## config.mk

```make
export PLATFORM = ihp-sg13g2
export DESIGN_NAME = sq_recip_counter
export DESIGN_NICKNAME = d
export VERILOG_FILES = /design/src/rtl/sq_recip_counter.sv
export SDC_FILE = /design/constraint.sdc
export NUM_CORES = 1
export LEC_CHECK = 0
export ABC_CLOCK_PERIOD_IN_PS = 4100
export BUFFER_PORTS_ARGS = -buffer_cell sg13g2_buf_1
export CAP_MARGIN = 15
export CORE_ASPECT_RATIO = 1.4
export CORE_MARGIN = 24
export CORE_UTILIZATION = 56
export DETAILED_ROUTE_END_ITERATION = 10
export GPL_TIMING_DRIVEN = 0
export PLACE_DENSITY = 0.86
export SLEW_MARGIN = 0
export SYNTH_ARGS = -nofsm -noshare
export SYNTH_HDL_FRONTEND = slang
export SYNTH_SLANG_ARGS = --single-unit
```

## constraint.sdc

```tcl
create_clock -name clk_100M -period 4.1 [get_ports clk_100M]
set_input_delay 0.205 -clock clk_100M [delete_from_list [all_inputs] [get_ports clk_100M]]
set_output_delay 0.205 -clock clk_100M [all_outputs]
set_load 0.02 [all_outputs]
```

## src/rtl/sq_recip_counter.sv

```systemverilog
// sq_recip_counter: reciprocal frequency / duty measurement core.
// Window opens and closes on rising edges of the filtered square wave.
module sq_recip_counter (
  input  logic        clk_100M,
  input  logic        rst_n,
  input  logic        sq_sig_filter,
  input  logic        start,
  input  logic [31:0] gate_len,
  input  logic [31:0] timeout_len,
  output logic        busy,
  output logic        done,
  output logic        timeout,
  output logic [31:0] sig_cnt,
  output logic [31:0] ref_cnt,
  output logic [31:0] high_cnt
);

  typedef enum logic [1:0] {
    IDLE,
    ARM,
    MEAS,
    DONE
  } state_t;

  state_t      state;
  state_t      state_d;
  logic        prev;
  logic        rise;
  logic        tmo_hit;
  logic        closing;
  logic [31:0] gate_q;
  logic [31:0] gate_d;
  logic [31:0] tmo_q;
  logic [31:0] tmo_d;
  logic [31:0] r;
  logic [31:0] r_d;
  logic [31:0] h;
  logic [31:0] h_d;
  logic [31:0] s;
  logic [31:0] s_d;
  logic [31:0] g;
  logic [31:0] g_d;
  logic [31:0] t;
  logic [31:0] t_d;
  logic [31:0] t_inc;
  logic [31:0] sig_d;
  logic [31:0] ref_d;
  logic [31:0] high_d;
  logic        timeout_d;

  assign rise    = sq_sig_filter & ~prev;
  assign t_inc   = t + 32'd1;
  assign tmo_hit = (tmo_q != 32'd0) && (t_inc == tmo_q);
  assign closing = rise && (g >= gate_q);
  assign busy    = (state == ARM) || (state == MEAS);
  assign done    = (state == DONE);

  // State register and all datapath registers.
  always_ff @(posedge clk_100M or negedge rst_n) begin
    if (!rst_n) begin
      state    <= IDLE;
      prev     <= 1'b0;
      gate_q   <= '0;
      tmo_q    <= '0;
      r        <= '0;
      h        <= '0;
      s        <= '0;
      g        <= '0;
      t        <= '0;
      sig_cnt  <= '0;
      ref_cnt  <= '0;
      high_cnt <= '0;
      timeout  <= 1'b0;
    end else begin
      state    <= state_d;
      prev     <= sq_sig_filter;
      gate_q   <= gate_d;
      tmo_q    <= tmo_d;
      r        <= r_d;
      h        <= h_d;
      s        <= s_d;
      g        <= g_d;
      t        <= t_d;
      sig_cnt  <= sig_d;
      ref_cnt  <= ref_d;
      high_cnt <= high_d;
      timeout  <= timeout_d;
    end
  end

  // Next state, window counters and result capture.
  always_comb begin
    state_d   = state;
    gate_d    = gate_q;
    tmo_d     = tmo_q;
    r_d       = r;
    h_d       = h;
    s_d       = s;
    g_d       = g;
    t_d       = t;
    sig_d     = sig_cnt;
    ref_d     = ref_cnt;
    high_d    = high_cnt;
    timeout_d = timeout;
    unique case (state)
      IDLE: begin
        if (start) begin
          state_d = ARM;
          gate_d  = gate_len;
          tmo_d   = timeout_len;
          r_d     = '0;
          h_d     = '0;
          s_d     = '0;
          g_d     = '0;
          t_d     = '0;
        end
      end
      ARM: begin
        if (rise) begin
          state_d = MEAS;
          r_d     = 32'd1;
          h_d     = 32'd1;
          s_d     = '0;
          g_d     = 32'd1;
          t_d     = '0;
        end else begin
          t_d = t_inc;
          if (tmo_hit) begin
            state_d   = DONE;
            sig_d     = '0;
            ref_d     = '0;
            high_d    = '0;
            timeout_d = 1'b1;
          end
        end
      end
      MEAS: begin
        if (closing) begin
          state_d   = DONE;
          sig_d     = s + 32'd1;
          ref_d     = r;
          high_d    = h;
          timeout_d = 1'b0;
        end else if ((!rise && tmo_hit) || (r == '1)) begin
          // Edge gap too long, or the window would overflow.
          state_d   = DONE;
          sig_d     = '0;
          ref_d     = '0;
          high_d    = '0;
          timeout_d = 1'b1;
        end else begin
          r_d = r + 32'd1;
          h_d = h + {31'd0, sq_sig_filter};
          g_d = (g == '1) ? g : g + 32'd1;
          if (rise) begin
            s_d = s + 32'd1;
            t_d = '0;
          end else begin
            t_d = t_inc;
          end
        end
      end
      DONE: begin
        state_d = IDLE;
      end
      default: begin
        state_d = IDLE;
      end
    endcase
  end

endmodule
```

## After elaboration in Yosys (flattened, before gate mapping)

Index checks and enable logic that the tools add are counted.

- Logic and storage cells: 95
- Output and inout bits: 99
- Input bits: 68
- Register bits: 324

- Multiplexer cells: 41
- Magnitude comparators: 1
- Bitwise operators: 2
- Eq/ne operators: 16
- Reductions and logical operators: 17
- Add/subtract/negate cells: 5

Operators by type and width:

| kind | number |
|---|---|
| 32-bit two-way mux | 22 |
| 32-bit one-hot mux with 3 select lines | 5 |
| 32-bit one-hot mux with 2 select lines | 3 |
| 32-bit by 1-bit adder with 32-bit output (second input constant) | 4 |
| 32-bit equality test (second input constant) | 2 |
| 32-bit by 1-bit adder with 32-bit output | 1 |
| 32-bit equality test | 1 |
| 32-bit >= comparator | 1 |
| 32-bit nonzero test | 1 |
| 2-bit != test (second input constant) | 8 |
| 6-bit AND reduction | 2 |
| 2-bit two-way mux | 5 |
| 2-bit one-hot mux with 4 select lines | 1 |
| 4-bit AND reduction | 2 |
| 5-bit AND reduction | 1 |
| 2-bit equality test (second input constant) | 2 |
| 1-bit two-way mux | 4 |
| 1-bit logical AND | 3 |
| 3-bit by 2-bit != test with 1-bit output (second input constant) | 1 |
| 3-bit != test (second input constant) | 1 |
| 3-bit AND reduction | 1 |
| 3-bit nonzero test | 1 |
| 2-bit by 1-bit equality test with 1-bit output (second input constant) | 1 |
| 2-bit zero test | 1 |
| other kinds (7) | 8 |

## Depth between registers and ports, before layout

Gate-level depths: netlist of the first run.

- Depth in word-level cells: 8
- Depth in mapped cells: 18
- Mapped depth without buffers: 10

## Worst setup path after synthesis of the first run

No wires, ideal clock.

- Path kind: register -> register
- Start: reg t[2]
- End: reg sig_cnt[1]
- Clock period less this slack: 2.167 ns
- Setup time: 0.119 ns
- Buffers on the path: 7
- Required time: 3.981 ns
- Slack: 1.933 ns
- Stages on the path, launching flop included: 18
- Data arrival time: 2.048 ns
- Path through: dfrbpq_1 -> buf_8 -> and4_1 -> buf_8 -> nand4_1 -> buf_2 -> nor4_2 -> buf_4 -> mux2_1 -> a221oi_1 -> and3_2 -> nand2_2 -> a21o_1 -> and2_1 -> buf_2 -> buf_8 -> buf_8 -> a21o_1

- Longest elaborated chain between the ends: 7
- Elaborated cells on any way between the ends: 8
- Those cells by class: add/sub: 1; eq/ne: 3; reduce/logical: 4

RTL lines:

| item | line | RTL |
|---|---|---|
| start, declared | 43 | `logic [31:0] t;` |
| start signal, assigned | 83 | `t <= t_d;` |
| 32-bit by 1-bit adder with 32-bit output * | 52 | `assign t_inc = t + 32'd1;` |
| 32-bit equality test * | 53 | `assign tmo_hit = (tmo_q != 32'd0) && (t_inc == tmo_q);` |
| 1-bit logical AND * | 53 |  |
| 1-bit logical AND | 144 | `end else if ((!rise && tmo_hit) \|\| (r == '1)) begin` |
| 1-bit logical OR | 144 |  |
| 3-bit by 2-bit != test with 1-bit output (no line) | -- |  |
| 4-bit AND reduction (no line) * | -- |  |
| end signal, assigned | 84 | `sig_cnt <= sig_d;` |
| end, declared | 13 | `output logic [31:0] sig_cnt,` |

Every way passes the cells marked *; elsewhere a longest branch is shown, timed or not.
A chain may end at the register's enable or synchronous reset.

## Worst setup path in the final report of the first run

- Start: reg t[2]
- End: reg r[24]

- Longest elaborated chain between the ends: 7

RTL lines:

| item | line | RTL |
|---|---|---|
| 32-bit by 1-bit adder with 32-bit output | 52 |  |
| 32-bit equality test | 53 |  |
| 1-bit logical AND | 53 |  |
| 1-bit logical AND | 144 |  |
| 1-bit logical OR | 144 |  |
| 2-bit != test (no line) | -- |  |
| 5-bit AND reduction (no line) | -- |  |
| end signal, assigned | 79 | `r <= r_d;` |
| end, declared | 35 | `logic [31:0] r;` |

Every way passes these cells.

==> metrics list, run 1 <==
- The clock passes through at most 3 buffers.
- PwrDens: between 200 and 300 nW/um^2
* Number of distinct library cells after synthesis: 38
- The post-route netlist has under 10% of its cells at a drive strength greater than 1.
- Once detail routing completed, the nets flagged for antenna violations numbered 0.
* Die Outline Area: about 88000 um^2
- The endpoint identified for the worst register-to-register timing path is r[24].
* Wire length on Metal2: around 40 mm
- A synthesized cell averages between 15 and 20 um^2.
* First-pass GRT wire length: between 100 and 150 mm
- Data arrival at the endpoint of the critical path: 3790 ps
- Yosys warning total: 1
- Final number of hold-violating endpoints: 0
- Peak VDD IR: ~0.0066 V
* Finish-stage setup viols: 0
- Combined flip-flop and latch cell area: ~16000 um^2
- Relative to the synthesized area, the layout overhead comes to 14.32%.
- Multiplexer fraction of the synthesized cell area: 3.717%
- TritonCTS built the clock tree.
- Largest net degree at the start of global routing: 9
* Number of resized instances in the post-cts repair step: 0
- Wire segments on Metal4 add up to between 8 and 9 mm in the final route.
- Wirelength per Cell: a little over 30 um
- Clock skew after layout: around 9.2 ps
- Buffers placed on the I/O ports in this run total around 170.
- Ranked by total cell area, the synthesized netlist is headed by sg13g2_dfrbpq_1, sg13g2_a21o_1, sg13g2_o21ai_1, sg13g2_nand2_1, sg13g2_mux2_1.
- STA puts the critical path data required time at 4250 ps.
- Reg2Reg Launch Point: t[2]
- In the synthesized netlist the dominant register cell turns out to be sg13g2_dfrbpq_1.
- Headroom to the max-slew limit came out at just over 80%.
- Global routing consumed, over all layers together, 11.70% of the routing resources.
- The setup check on the worst reg-to-reg path leaves a slack of approximately 460 ps.
- Max_cap viols: 0
* DP Wirelength: 62.86 mm
- Total core area: 61190 um^2
* Row count: 77
- STA classifies the critical path startpoint as a flip-flop.
* Area of the mapped netlist: between 30000 and 40000 um^2
- After detailed routing, the number of remaining DRC violations is 0.
- The H-tree generated during clock tree synthesis spans 3 levels.
- Number of cells on the worst hold path: 3
- The synthesized design contains 324 register bits.
- Clock tree synthesis inserted a total of 50 buffers.
* Clock latency on the worst-skew pair: roughly 270 ps
* Cell type with the largest total area after synthesis: sg13g2_dfrbpq_1
- between 150 and 200 I/O pins were placed.
* Drt via density: between 6 and 7
- Utilization after layout: between 60% and 70%
- The number of antenna diodes in the final layout is 0.
- Worst hold endpoint: gate_q[19]
- The design received a total of 0 well taps at floorplan.
* Actual slew at the worst max-slew pin: 426.2 ps
- Setup repair after global routing left no endpoint under its margin.
- The setup path with the least slack is of type reg -> reg.
- Of the available clock period, the critical path in the final layout requires between 80% and 90%.
- CTS placed an instance of sg13g2_buf_16 at the clock tree root.
* Initial Utilization: between 50 and 60%
* Finished layout cell area: between 30000 and 40000 um^2
- The share of the Yosys chip area taken by registers is ~46%.
- DR vias: 17820
* Number of instances in the synthesized netlist: between 2000 and 2500
- The first detailed-routing pass took 5 iterations.
- GRT Residual Overflow: 0
* Placed standard-cell area: roughly 37000 um^2
- Xor/xnor cell area share of the yosys netlist: under 10%
- The number of cells on the worst reg-to-reg path is 21.
- Most instantiated cells after synthesis: sg13g2_dfrbpq_1, sg13g2_o21ai_1, sg13g2_nand2_1
* Clock net sink count: between 300 and 400
- Number of standard cells in the layout, taps in and fillers out: approximately 2600
- The initial antenna violation count is 0.
- The net count of the finished layout is between 2000 and 3000.
- Wires add up to about 80 mm.
- The congestion estimate from routability-driven global placement came to 0.5164.
* Fmax achieved: ~270 MHz
- Placed insts: roughly 2500
* Routed wl Metal3: 31.35 mm
- Net count after synthesis: ~2300
* Area of combinational cells with multiple inputs: between 10000 and 15000 um^2
- Final Critical Period: between 3000 and 4000 ps
- Outcome: finished, final reports clean
- Hold path startpoint: gate_len[19]
* Register clock-pin slew on the reported worst setup and hold paths: ~30 ps
- Max-fanout violation count: 0
* Simple-gate share of the synthesized area: between 20% and 30%
- After filler insertion, the fill cell instance count of the layout stands at roughly 2900.
* Class of the most critical hold timing path: in -> reg
- Chip Width: roughly 260 um
- The detailed router finished its first iteration with approximately 1500 violations.
* Worst hold slack: 88.60 ps
* Via count of the first global-routing pass: 16710
- Once the clock tree was built, the setup fixing pass inserted 0 buffers.
* Vertical extent of the die: approximately 340 um
* Leakage power summed over all cells: approximately 1600 nW
* Compound-cell area share of the yosys netlist: between 10 and 15%
* Pins over their slew limit: 0
- Signal routing reaches up to Metal5.
* Kind of end point of the critical path: flip-flop
- Among all cell types in the netlist, the one instantiated most often is sg13g2_dfrbpq_1.
* Dominant combinational cell family by area after synthesis: simple AND/OR/NAND/NOR gates
* Largest fanout on the critical path: 8
* Fraction of post-synthesis cell area in the top cell type by area: between 40% and 50%
how the worst max path moves through the flow:
| stage | start | endpoint | slack [ps] | cells after the start |
|---|---|---|---|---|
| floorplan | t[2] | sig_cnt[1] | 1930 | 17 |
| global placement | rst_n | high_cnt[9] | -3890 | 1 |
| detailed placement | t[2] | r[24] | 580 | 21 |
| CTS | t[2] | r[24] | 570 | 21 |
| global route | t[2] | r[24] | 340 | 21 |
| finish | t[2] | r[24] | 460 | 21 |
power breakdown:
part | total, mW | internal [mW] | switching, mW
clock | 3.00 | 2.02 | 0.973
sequential | 5.38 | 5.13 | 0.242
combinational | 3.16 | 1.28 | 1.87
metrics by stage:
| step | setup WS [ps] | setup TNS, ps | power (mW) |
|---|---|---|---|
| after global routing | 341.6 | 0 | 11.99 |
| after CTS | 565.5 | 0 | 11.53 |
| after detailed placement | 580.9 | 0 | 8.526 |
| after global placement | -3894 | -1205500 | 8.306 |
| after floorplan | 1933 | 0 | 7.415 |
| final | 461.1 | 0 | 11.53 |
critical path: stages (launching register included):
cell	delay (ps)
sg13g2_dfrbpq_1	180
sg13g2_buf_8	70
sg13g2_buf_1	140
sg13g2_and4_1	210
sg13g2_buf_8	90
sg13g2_buf_1	180
sg13g2_nand4_1	150
sg13g2_buf_2	150
sg13g2_buf_8	90
sg13g2_buf_1	170
sg13g2_or4_1	230
sg13g2_nand4_1	100
sg13g2_nand4_1	140
sg13g2_nor4_2	290
sg13g2_a21oi_2	180
sg13g2_nand2b_1	140
sg13g2_buf_8	100
sg13g2_buf_1	280
sg13g2_buf_8	170
sg13g2_buf_1	210
sg13g2_nand3_1	110
sg13g2_a21o_1	130
flip-flops by register name, indices dropped and copies added (netlist names), 32 cells and up:
name / flops
g: 32
gate_q: 32
h: 32
high_cnt: 32
r: 32
ref_cnt: 32
s: 32
sig_cnt: 32
t: 32
tmo_q: 32
cell usage in the layout, fill, tap and decap left out, types with 9 or more instances in the layout:
master and instances:
sg13g2_o21ai_1 206, sg13g2_and2_1 38, sg13g2_nor3_1 97, sg13g2_a221oi_1 12
sg13g2_and4_1 15, sg13g2_nand3_1 131, sg13g2_inv_1 117, sg13g2_mux2_1 71
sg13g2_xor2_1 29, sg13g2_and3_1 9, sg13g2_nand4_1 57, sg13g2_a22oi_1 11
sg13g2_nand3b_1 18, sg13g2_dfrbpq_1 324, sg13g2_or2_1 23, sg13g2_nor2_1 120
sg13g2_a21oi_1 43, sg13g2_buf_16 61, sg13g2_nor4_1 33, sg13g2_buf_4 21
sg13g2_nor4_2 16, sg13g2_buf_2 62, sg13g2_buf_1 493, sg13g2_xnor2_1 29
sg13g2_nor2b_1 41, sg13g2_nand2_1 203, sg13g2_nand2b_1 78, sg13g2_or3_1 9
sg13g2_buf_8 39, sg13g2_a21o_1 149
cells by family after synthesis:
kind of cell | after synthesis
simple gates | 912
mux | 71
buf+inv | 412
xor+xnor | 58
flops | 324
compound gates | 422
timing repair:
action,4_1_cts,5_1_grt
endpoints found under the setup margin,0,0
hold buffers,1,0
hold endpoints to repair,1,0
area by class of cell:
class                      count  share of cell area [%]
buffer                       295                   8.064
clock buffer                  57                   6.526
clock inverter                 1                 0.02748
inverter                     117                   1.607
multi-input combinational   1463                   37.74
sequential                   324                   40.06
timing repair buffer         325                   5.976
layer usage:
| metal | GRT usage [%] | vias up |
|---|---|---|
| Metal1 | - | 8428 |
| Metal3 | 15.90 | 1130 |
| Metal2 | 30.90 | 8252 |
| Metal5 | 0 | - |
| Metal4 | 1.674 | 14 |
Note: power is estimated with default switching activity, not from simulation.
==> run 2, diff against run 1 <==
--- a/config.mk
+++ b/config.mk
@@ -5,15 +5,16 @@
 export SDC_FILE = /design/constraint.sdc
 export NUM_CORES = 1
 export LEC_CHECK = 0
-export ABC_CLOCK_PERIOD_IN_PS = 4100
+export ABC_AREA = 1
+export ABC_CLOCK_PERIOD_IN_PS = 4300
 export BUFFER_PORTS_ARGS = -buffer_cell sg13g2_buf_1
 export CAP_MARGIN = 15
-export CORE_ASPECT_RATIO = 1.4
+export CORE_ASPECT_RATIO = 2
 export CORE_MARGIN = 24
 export CORE_UTILIZATION = 56
 export DETAILED_ROUTE_END_ITERATION = 10
 export GPL_TIMING_DRIVEN = 0
-export PLACE_DENSITY = 0.86
+export PLACE_DENSITY = 0.87
 export SLEW_MARGIN = 0
 export SYNTH_ARGS = -nofsm -noshare
 export SYNTH_HDL_FRONTEND = slang
==> constraint.sdc (replaced) <==
create_clock -name clk_100M -period 4.3 [get_ports clk_100M]
set_input_delay 0.215 -clock clk_100M [delete_from_list [all_inputs] [get_ports clk_100M]]
set_output_delay 0.215 -clock clk_100M [all_outputs]
set_load 0.02 [all_outputs]
==> run 2 against run 1 <==
Against the previous run: cell count down 3.7%; sequential share of layout area up 2.4 points; global-route usage down 1.2 points; routed wire length down 16%; register-to-register slack worse by 230 ps; clock skew down 1.1 ps; critical path depth up 18; power down 3.6%; utilization up 0.78 points; via count down 12%; highest routed layer unchanged.
==> metrics list, run 2 <==
- The internal portion of the total power is around 8.2 mW.
- The number of nets handed over by synthesis was about 2200.
- Relative max-transition margin: 87.10%
- After detailed routing, the number of vias per cell comes to ~6.3.
- The routed layout has 15730 vias.
- Kind of end point of the critical path: flip-flop
- Proportion of total power due to net switching: between 20% and 30%
* Biggest area contributors in the synthesized netlist: sg13g2_dfrbpq_1, sg13g2_nand2_1, sg13g2_nor2_1, sg13g2_nand2_2, sg13g2_inv_1
- Pre-Repair DR Iteration Count: 5
- The startpoint identified for the worst register-to-register timing path is r[0].
* Yosys warning total: 1
* GPL Wtd Cong: roughly 0.53
- Counting the buffers created by CTS gives 50.
* Hold path startpoint: sq_sig_filter
- Number of distinct library cells after synthesis: 31
* H-tree depth: 3
* Peak VDD IR: between 0.01 and 0.015 V
* Largest fanout on the critical path: 8
- Port buffering added roughly 170 buffers.
* Most frequently used cell type in the post-synthesis netlist: sg13g2_nand2_1
- Crit path largest cell delay: 200 ps
- Flip-flop and latch count after synthesis: 324
- Wirelength, routed: 67.54 mm
* Fraction of the yosys area taken by sequential cells: just under 50%
* Max_cap viols: 0
- Placed standard-cell area: approximately 35000 um^2
- With fillers left out, the area of the finished cells amounts to roughly 37000 um^2.
- The worst path uses 94.66% of the clock period.
- For this run the aggregate overflow at the end of global routing stands at 0.
* Cell type of the slowest stage on the worst timing path: sg13g2_dfrbpq_1
* ANT nets after route: 0
* Nature of the critical path startpoint: flip-flop
- Along the worst hold path, the cell count comes to 1.
* Highest-count cells in the layout ignoring fill and taps: sg13g2_nand2_1, sg13g2_buf_1, sg13g2_dfrbpq_1
- In this run the power density over the cells is 297.5 nW/um^2.
- The number of max-fanout violations in the final report was 0.
* Global-route usage over all layers: about a tenth
- Data on the critical path arrives at its endpoint at 4210 ps.
* Root Buffer Master: sg13g2_buf_16
- 0 antenna diodes ended up in the layout.
- Clock skew after layout: between 8 and 9 ps
- The critical path is of the reg -> reg type.
- Number of cell instances on the worst register-to-register path: 39
- Vertical extent of the die: approximately 390 um
- Fmax achieved: 245.7 MHz
* Finish-stage setup viols: 0
* Worst hold endpoint: prev
- The first global-routing pass estimated between 100 and 150 mm of wire.
- Largest net degree at the start of global routing: 9
- The later pin in the worst-skew pair is clocked with a latency of between 200 and 300 ps.
- Prevailing post-synth register cell: sg13g2_dfrbpq_1
- Comb power frac: between 20 and 30%
* Sequential power share: 45.6%
* Final Critical Period: roughly 4100 ps
- The clock drives around 320 sinks.
- Buffers inserted to repair hold after CTS numbered 0.
- The number of placed instances, taps included, is approximately 2400.
- Die Outline Area: about 84000 um^2
- Register clock-pin slew on the reported worst setup and hold paths: 30 ps
* Mean cell area of the mapped netlist: roughly 15 um^2
* Tap cell count: 0
- Clock network power share: around a quarter
* Layout Nets: roughly 2500
* Pins over their slew limit: 0
- Row count: about 90
* # DRC: 0
- Clock tree from TritonCTS: done
- The initial utilization of the core area, before any placement, comes to a little under three fifths.
- Required arrival time at the worst endpoint: roughly 4400 ps
- The filler cells instantiated in the layout total roughly 2700.
- Number of standard cells in the layout, taps in and fillers out: ~2500
- For this block, the initial DRC count from the detailed router was 1112.
- Top Ports: 167
- Across all register-to-register paths, the minimum setup slack is between 200 and 250 ps.
- Outcome: finished, final reports clean
- After detailed routing, the average wire length per cell comes to ~27 um.
- The number of global-route vias before repair was roughly 15000.
- Number of instances in the synthesized netlist: about 2100
- The synthesized design devotes to its leading area cell type 49.17% of total area.
* Class of the most critical hold timing path: in -> reg
- In the final layout, the share of cells above drive strength 1 is 13.43%.
* Final TNS setup: 0 ps
- Net switching power figure: around 2.9 mW
- Most common cell after layout, fill and taps aside: sg13g2_nand2_1
* Leakage power summed over all cells: between 1500 and 2000 nW
* Final number of hold-violating endpoints: 0
- Growth of design area from synthesis to finish: 15.70%
- The initial antenna violation count is 0.
* Total core area: ~57000 um^2
* Most instantiated cells after synthesis: sg13g2_nand2_1, sg13g2_dfrbpq_1, sg13g2_nor2_1
- Of all cell types, the one taking the most synthesized area is sg13g2_dfrbpq_1.
- The mapped netlist covers ~32000 um^2.
- The clock passes through at most 3 buffers.
* Endpoint of the lowest-slack register-to-register path: s[2]
* DP Wirelength: 52.17 mm
- Utilization after layout: between 60% and 70%
- The cell that appears most often on the critical path is sg13g2_nand2_2.
- For the pin with the worst max-slew slack, the measured transition is roughly 320 ps.
* Chip Width: 217.8 um
-- run 2: how the worst max path moves through the flow --
| stage | slack [ps] | end | cells past startpoint | startpoint |
|---|---|---|---|---|
| after global placement | -3650 | tmo_q[18] | 1 | rst_n |
| after global routing | -50 | s[26] | 39 | r[1] |
| after detailed placement | -220 | h[11] | 28 | t[0] |
| final | 230 | s[2] | 39 | r[0] |
| after CTS | 20 | h[2] | 28 | t[0] |
| after floorplan | 1180 | ref_cnt[10] | 39 | r[0] |
-- run 2: cell families after synthesis --
family	synth area share, %
AO/OA/AOI/OAI	7.080
flip-flops	49.17
XOR/XNOR	1.664
AND/OR/NAND/NOR	28.98
buffers and inverters	11.36
multiplexers	1.742
-- run 2: what timing repair did --
action	4_1_cts	5_1_grt
endpoints found under the setup margin	93	217
gates resized for setup	5	19
pin swaps	2	10
setup buffers	1	17
-- run 2: power by group through the flow --
stage / sequential (mW) / combinational (mW) / clock (mW)
final: 5.06 / 3.19 / 2.86
after global routing: 5.10 / 3.45 / 2.98
after CTS: 5.06 / 3.15 / 2.87
after detailed placement: 5.09 / 3.13 / 0
after global placement: 5.17 / 2.78 / 0
after floorplan: 5.03 / 2.18 / 0
-- run 2: metal layers --
layer,vias up,track usage (%),routed length [um]
Metal1,7758,-,-
Metal4,5,1.300,5979
Metal5,-,0,32
Metal3,767,13.40,24740
Metal2,7198,29.50,36780
-- run 2: critical path: cells and delay by family, from the launching register on --
kind,cells,cell delay (ps)
compound gates,1,130
buf+inv,7,790
simple gates,31,2830
flops,1,200
-- run 2: stage by stage --
stage	total power, mW	hold slack, ps	setup WS, ps
3_3_place_gp	7.953	271.8	-3651
5_1_grt	11.53	26.24	-47.14
4_1_cts	11.08	30.68	18.26
6_report	11.11	64.78	229.4
2_1_floorplan	7.208	247.2	1175
3_5_place_dp	8.221	276.5	-223.0
-- run 2: cell type report --
class / instances / area, um^2 / share of cell area [%]
clock inverter: 1 / 10.89 / 0.02915
buffer: 162 / 2533 / 6.781
inverter: 206 / 1136 / 3.041
clock buffer: 57 / 2586 / 6.922
multi-input combinational: 1412 / 12780 / 34.21
timing repair buffer: 325 / 2435 / 6.519
sequential: 324 / 15870 / 42.50
==> run 3, diff against run 2 <==
--- a/config.mk
+++ b/config.mk
@@ -13,7 +13,7 @@
 export CORE_MARGIN = 24
 export CORE_UTILIZATION = 56
 export DETAILED_ROUTE_END_ITERATION = 10
-export GPL_TIMING_DRIVEN = 0
+export MAX_ROUTING_LAYER = Metal4
 export PLACE_DENSITY = 0.87
 export SLEW_MARGIN = 0
 export SYNTH_ARGS = -nofsm -noshare
==> run 3 against run 2 <==
Against the previous run: cell count fell by 4.5%; combinational power down 34%; sequential power increased by 0.8%; routed wire length decreased by 15%; clock power barely moved; utilization down 3.8 points.
==> metrics list, run 3 (same netlist as run 2, synthesis figures left out) <==
- The routed layout has roughly 15000 vias.
- DP Wirelength: between 40 and 50 mm
- Clock latency on the worst-skew pair: 280 ps
* Drt via density: ~6.1
- Detailed Route Iter0 Violations: 840
- TritonCTS created 50 clock buffers.
- Final number of hold-violating endpoints: 0
- Cell type of the slowest stage on the worst timing path: sg13g2_nand3_1
- Kind of end point of the critical path: flip-flop
- Final Critical Period: about 4000 ps
- Clock net sink count: ~320
- Relative max-transition margin: 83.04%
- The share of total power dissipated in sequential elements is around half.
* Wirelength per Cell: between 20 and 25 um
- In the final layout, the multi-input gates occupy 12750 um^2.
- Top Ports: between 150 and 200
- Routed length on Metal4: roughly 2.8 mm
- The filler cells instantiated in the layout total around 2900.
- In this run the standard cell core region covers 57000 um^2.
- In the layout the commonest cells are sg13g2_nand2_1, sg13g2_buf_1, sg13g2_dfrbpq_1.
* First-pass GRT wire length: ~92 mm
* Pre-CTS setup slack: around 250 ps
- Outcome: finished, final reports clean
- H-tree depth: 3
* GPL Wtd Cong: 0.6624
* Finish-stage setup viols: 0
* Routed wl Metal3: roughly 22 mm
* Number of standard cells in the layout, taps in and fillers out: 2374
* Metal3 Track Usage GR: 11.70%
- Max-fanout violation count: 0
- Registers take ~16000 um^2.
- Leakage power summed over all cells: approximately 1600 nW
- In this run the tool buffered the top-level ports with 166 buffer cells.
- Via count of the first global-routing pass: 13920
- Fmax achieved: between 200 and 250 MHz
- Crit path max-delay family: simple AND/OR/NAND/NOR gates
* PwrDens: ~290 nW/um^2
- After the last flow step, the layout net total stands at around 2400.
* Row count: just under 90
* Most frequent cell on the critical path: sg13g2_nand2_2
- Summed over all nets, the switching power comes to 2.558 mW.
- Once the floorplan was initialized, standard cells occupied between 50 and 60% of the core.
- At the pin with the least slew margin, the transition time is 425.1 ps.
* Die Outline Area: around 84000 um^2
* Setup WS post-layout: between 200 and 300 ps
- Global routing consumed, over all layers together, 12.42% of the routing resources.
* Root Buffer Master: sg13g2_buf_16
* Metal2 usage in global routing: roughly 26%
* Required arrival time at the worst endpoint: between 4000 and 5000 ps
- Placed insts: roughly 2300
- Data arrival at the endpoint of the critical path: between 4000 and 5000 ps
- Register clock-pin slew on the reported worst setup and hold paths: around 20 ps
- The area growth from synthesis to layout is 8.930%.
- Cells with a size suffix above 1 make up 10.78% of the layout.
* Comb power frac: about a fifth
- Chip Width: between 200 and 250 um
* Most common cell after layout, fill and taps aside: sg13g2_nand2_1
- In this run the remaining antenna-violating nets after routing total 0.
- Peak VDD IR: ~0.0038 V
- Global routing's busiest layer: Metal2
* # DRC: 0
- Clock skew after layout: just over 8 ps
- In this run switching power makes up 25.42% of total power.
- Tap cell count: 0
- Total power for the finished layout comes to just over 10 mW.
* Buf/Inv on CP: 3
- The path class of the tightest hold or removal check is in -> reg.
- TritonCTS built the clock tree.
* Max_cap viols: 0
- Ant diodes: 0
* Largest fanout on the critical path: 8
- Largest net degree at the start of global routing: 9
- Pre-Repair DR Iteration Count: 5
* Design internal power: 7.502 mW
- Wires add up to ~57 mm.
- Vertical extent of the die: approximately 390 um
- The count of pins over their slew limit is 0.
* CP Class: reg -> reg
- In the final routing, the length of wire on Metal2 measures 32.94 mm.
- Crit path largest cell delay: between 200 and 300 ps
* Clock network power share: between 20 and 30%
- Crit share post-route: 93.66%
* Metal4 global-route usage: less than 1%
- Nature of the critical path startpoint: flip-flop
* Maximum root-to-sink buffer count: 3
* GRT Residual Overflow: 0
* Antenna violations before repair: 0
==> run 3: worst paths after layout <==
kind	depth (start not counted)	start	endpoint	slack, ps
worst min-delay path	3	gate_len[4]	gate_q[4]	120
worst min register to register	2	ref_cnt[17]	ref_cnt[17]	280
worst max-delay path	35	r[1]	r[24]	270
min in group asynchronous	2	rst_n	ref_cnt[26]	540
max in group asynchronous	6	rst_n	gate_q[1]	2800
worst max register to register	35	r[1]	r[24]	270
==> run 3: layout make-up <==
class,instances,share of cell area (%)
clock buffer,57,7.352
timing repair buffer,374,7.992
multi-input combinational,1412,36.26
sequential,324,45.14
clock inverter,1,0.03096
inverter,206,3.230
==> run 3: per-stage QoR <==
| step | setup TNS (ps) | util (%) | hold slack (ps) | cell area (um^2) |
|---|---|---|---|---|
| final | 0 | 61.69 | 116.8 | 35170 |
| after global routing | -359.3 | 61.69 | 81.29 | 35170 |
| after CTS | 0 | 61.36 | 79.47 | 34970 |
| after detailed placement | 0 | 56.80 | 276.7 | 32380 |
| after global placement | 0 | 56.80 | 272.9 | 32380 |
| after floorplan | 0 | - | 247.2 | 32280 |
==> run 3: routing by layer <==
| metal | share of wire, % | vias up |
|---|---|---|
| Metal5 | 0 | - |
| Metal4 | 5.0 | 0 |
| Metal3 | 38 | 487 |
| Metal2 | 57 | 6513 |
| Metal1 | - | 7509 |
==> run 3: power groups by stage <==
stage / clock (mW) / sequential (mW) / combinational [mW]
after floorplan: 0 / 5.03 / 2.18
after global placement: 0 / 5.11 / 1.96
after detailed placement: 0 / 5.13 / 2.06
after CTS: 2.86 / 5.10 / 2.08
after global routing: 2.96 / 5.15 / 2.37
final: 2.84 / 5.10 / 2.12
==> run 3: repair_timing <==
| item | 4_1_cts | 5_1_grt |
|---|---|---|
| hold buffers | 0 | 0 |
| endpoints found under the setup margin | 0 | 200 |
| setup buffers | 0 | 21 |
| resized for setup | 0 | 11 |
==> run 3: worst register-to-register path, delay by kind of cell, from the launching register on <==
family                 cells  stage delay [ps]
AND/OR/NAND/NOR           31             3240
buffers and inverters      3              370
AO/OA/AOI/OAI              1               60
flip-flops                 1              230
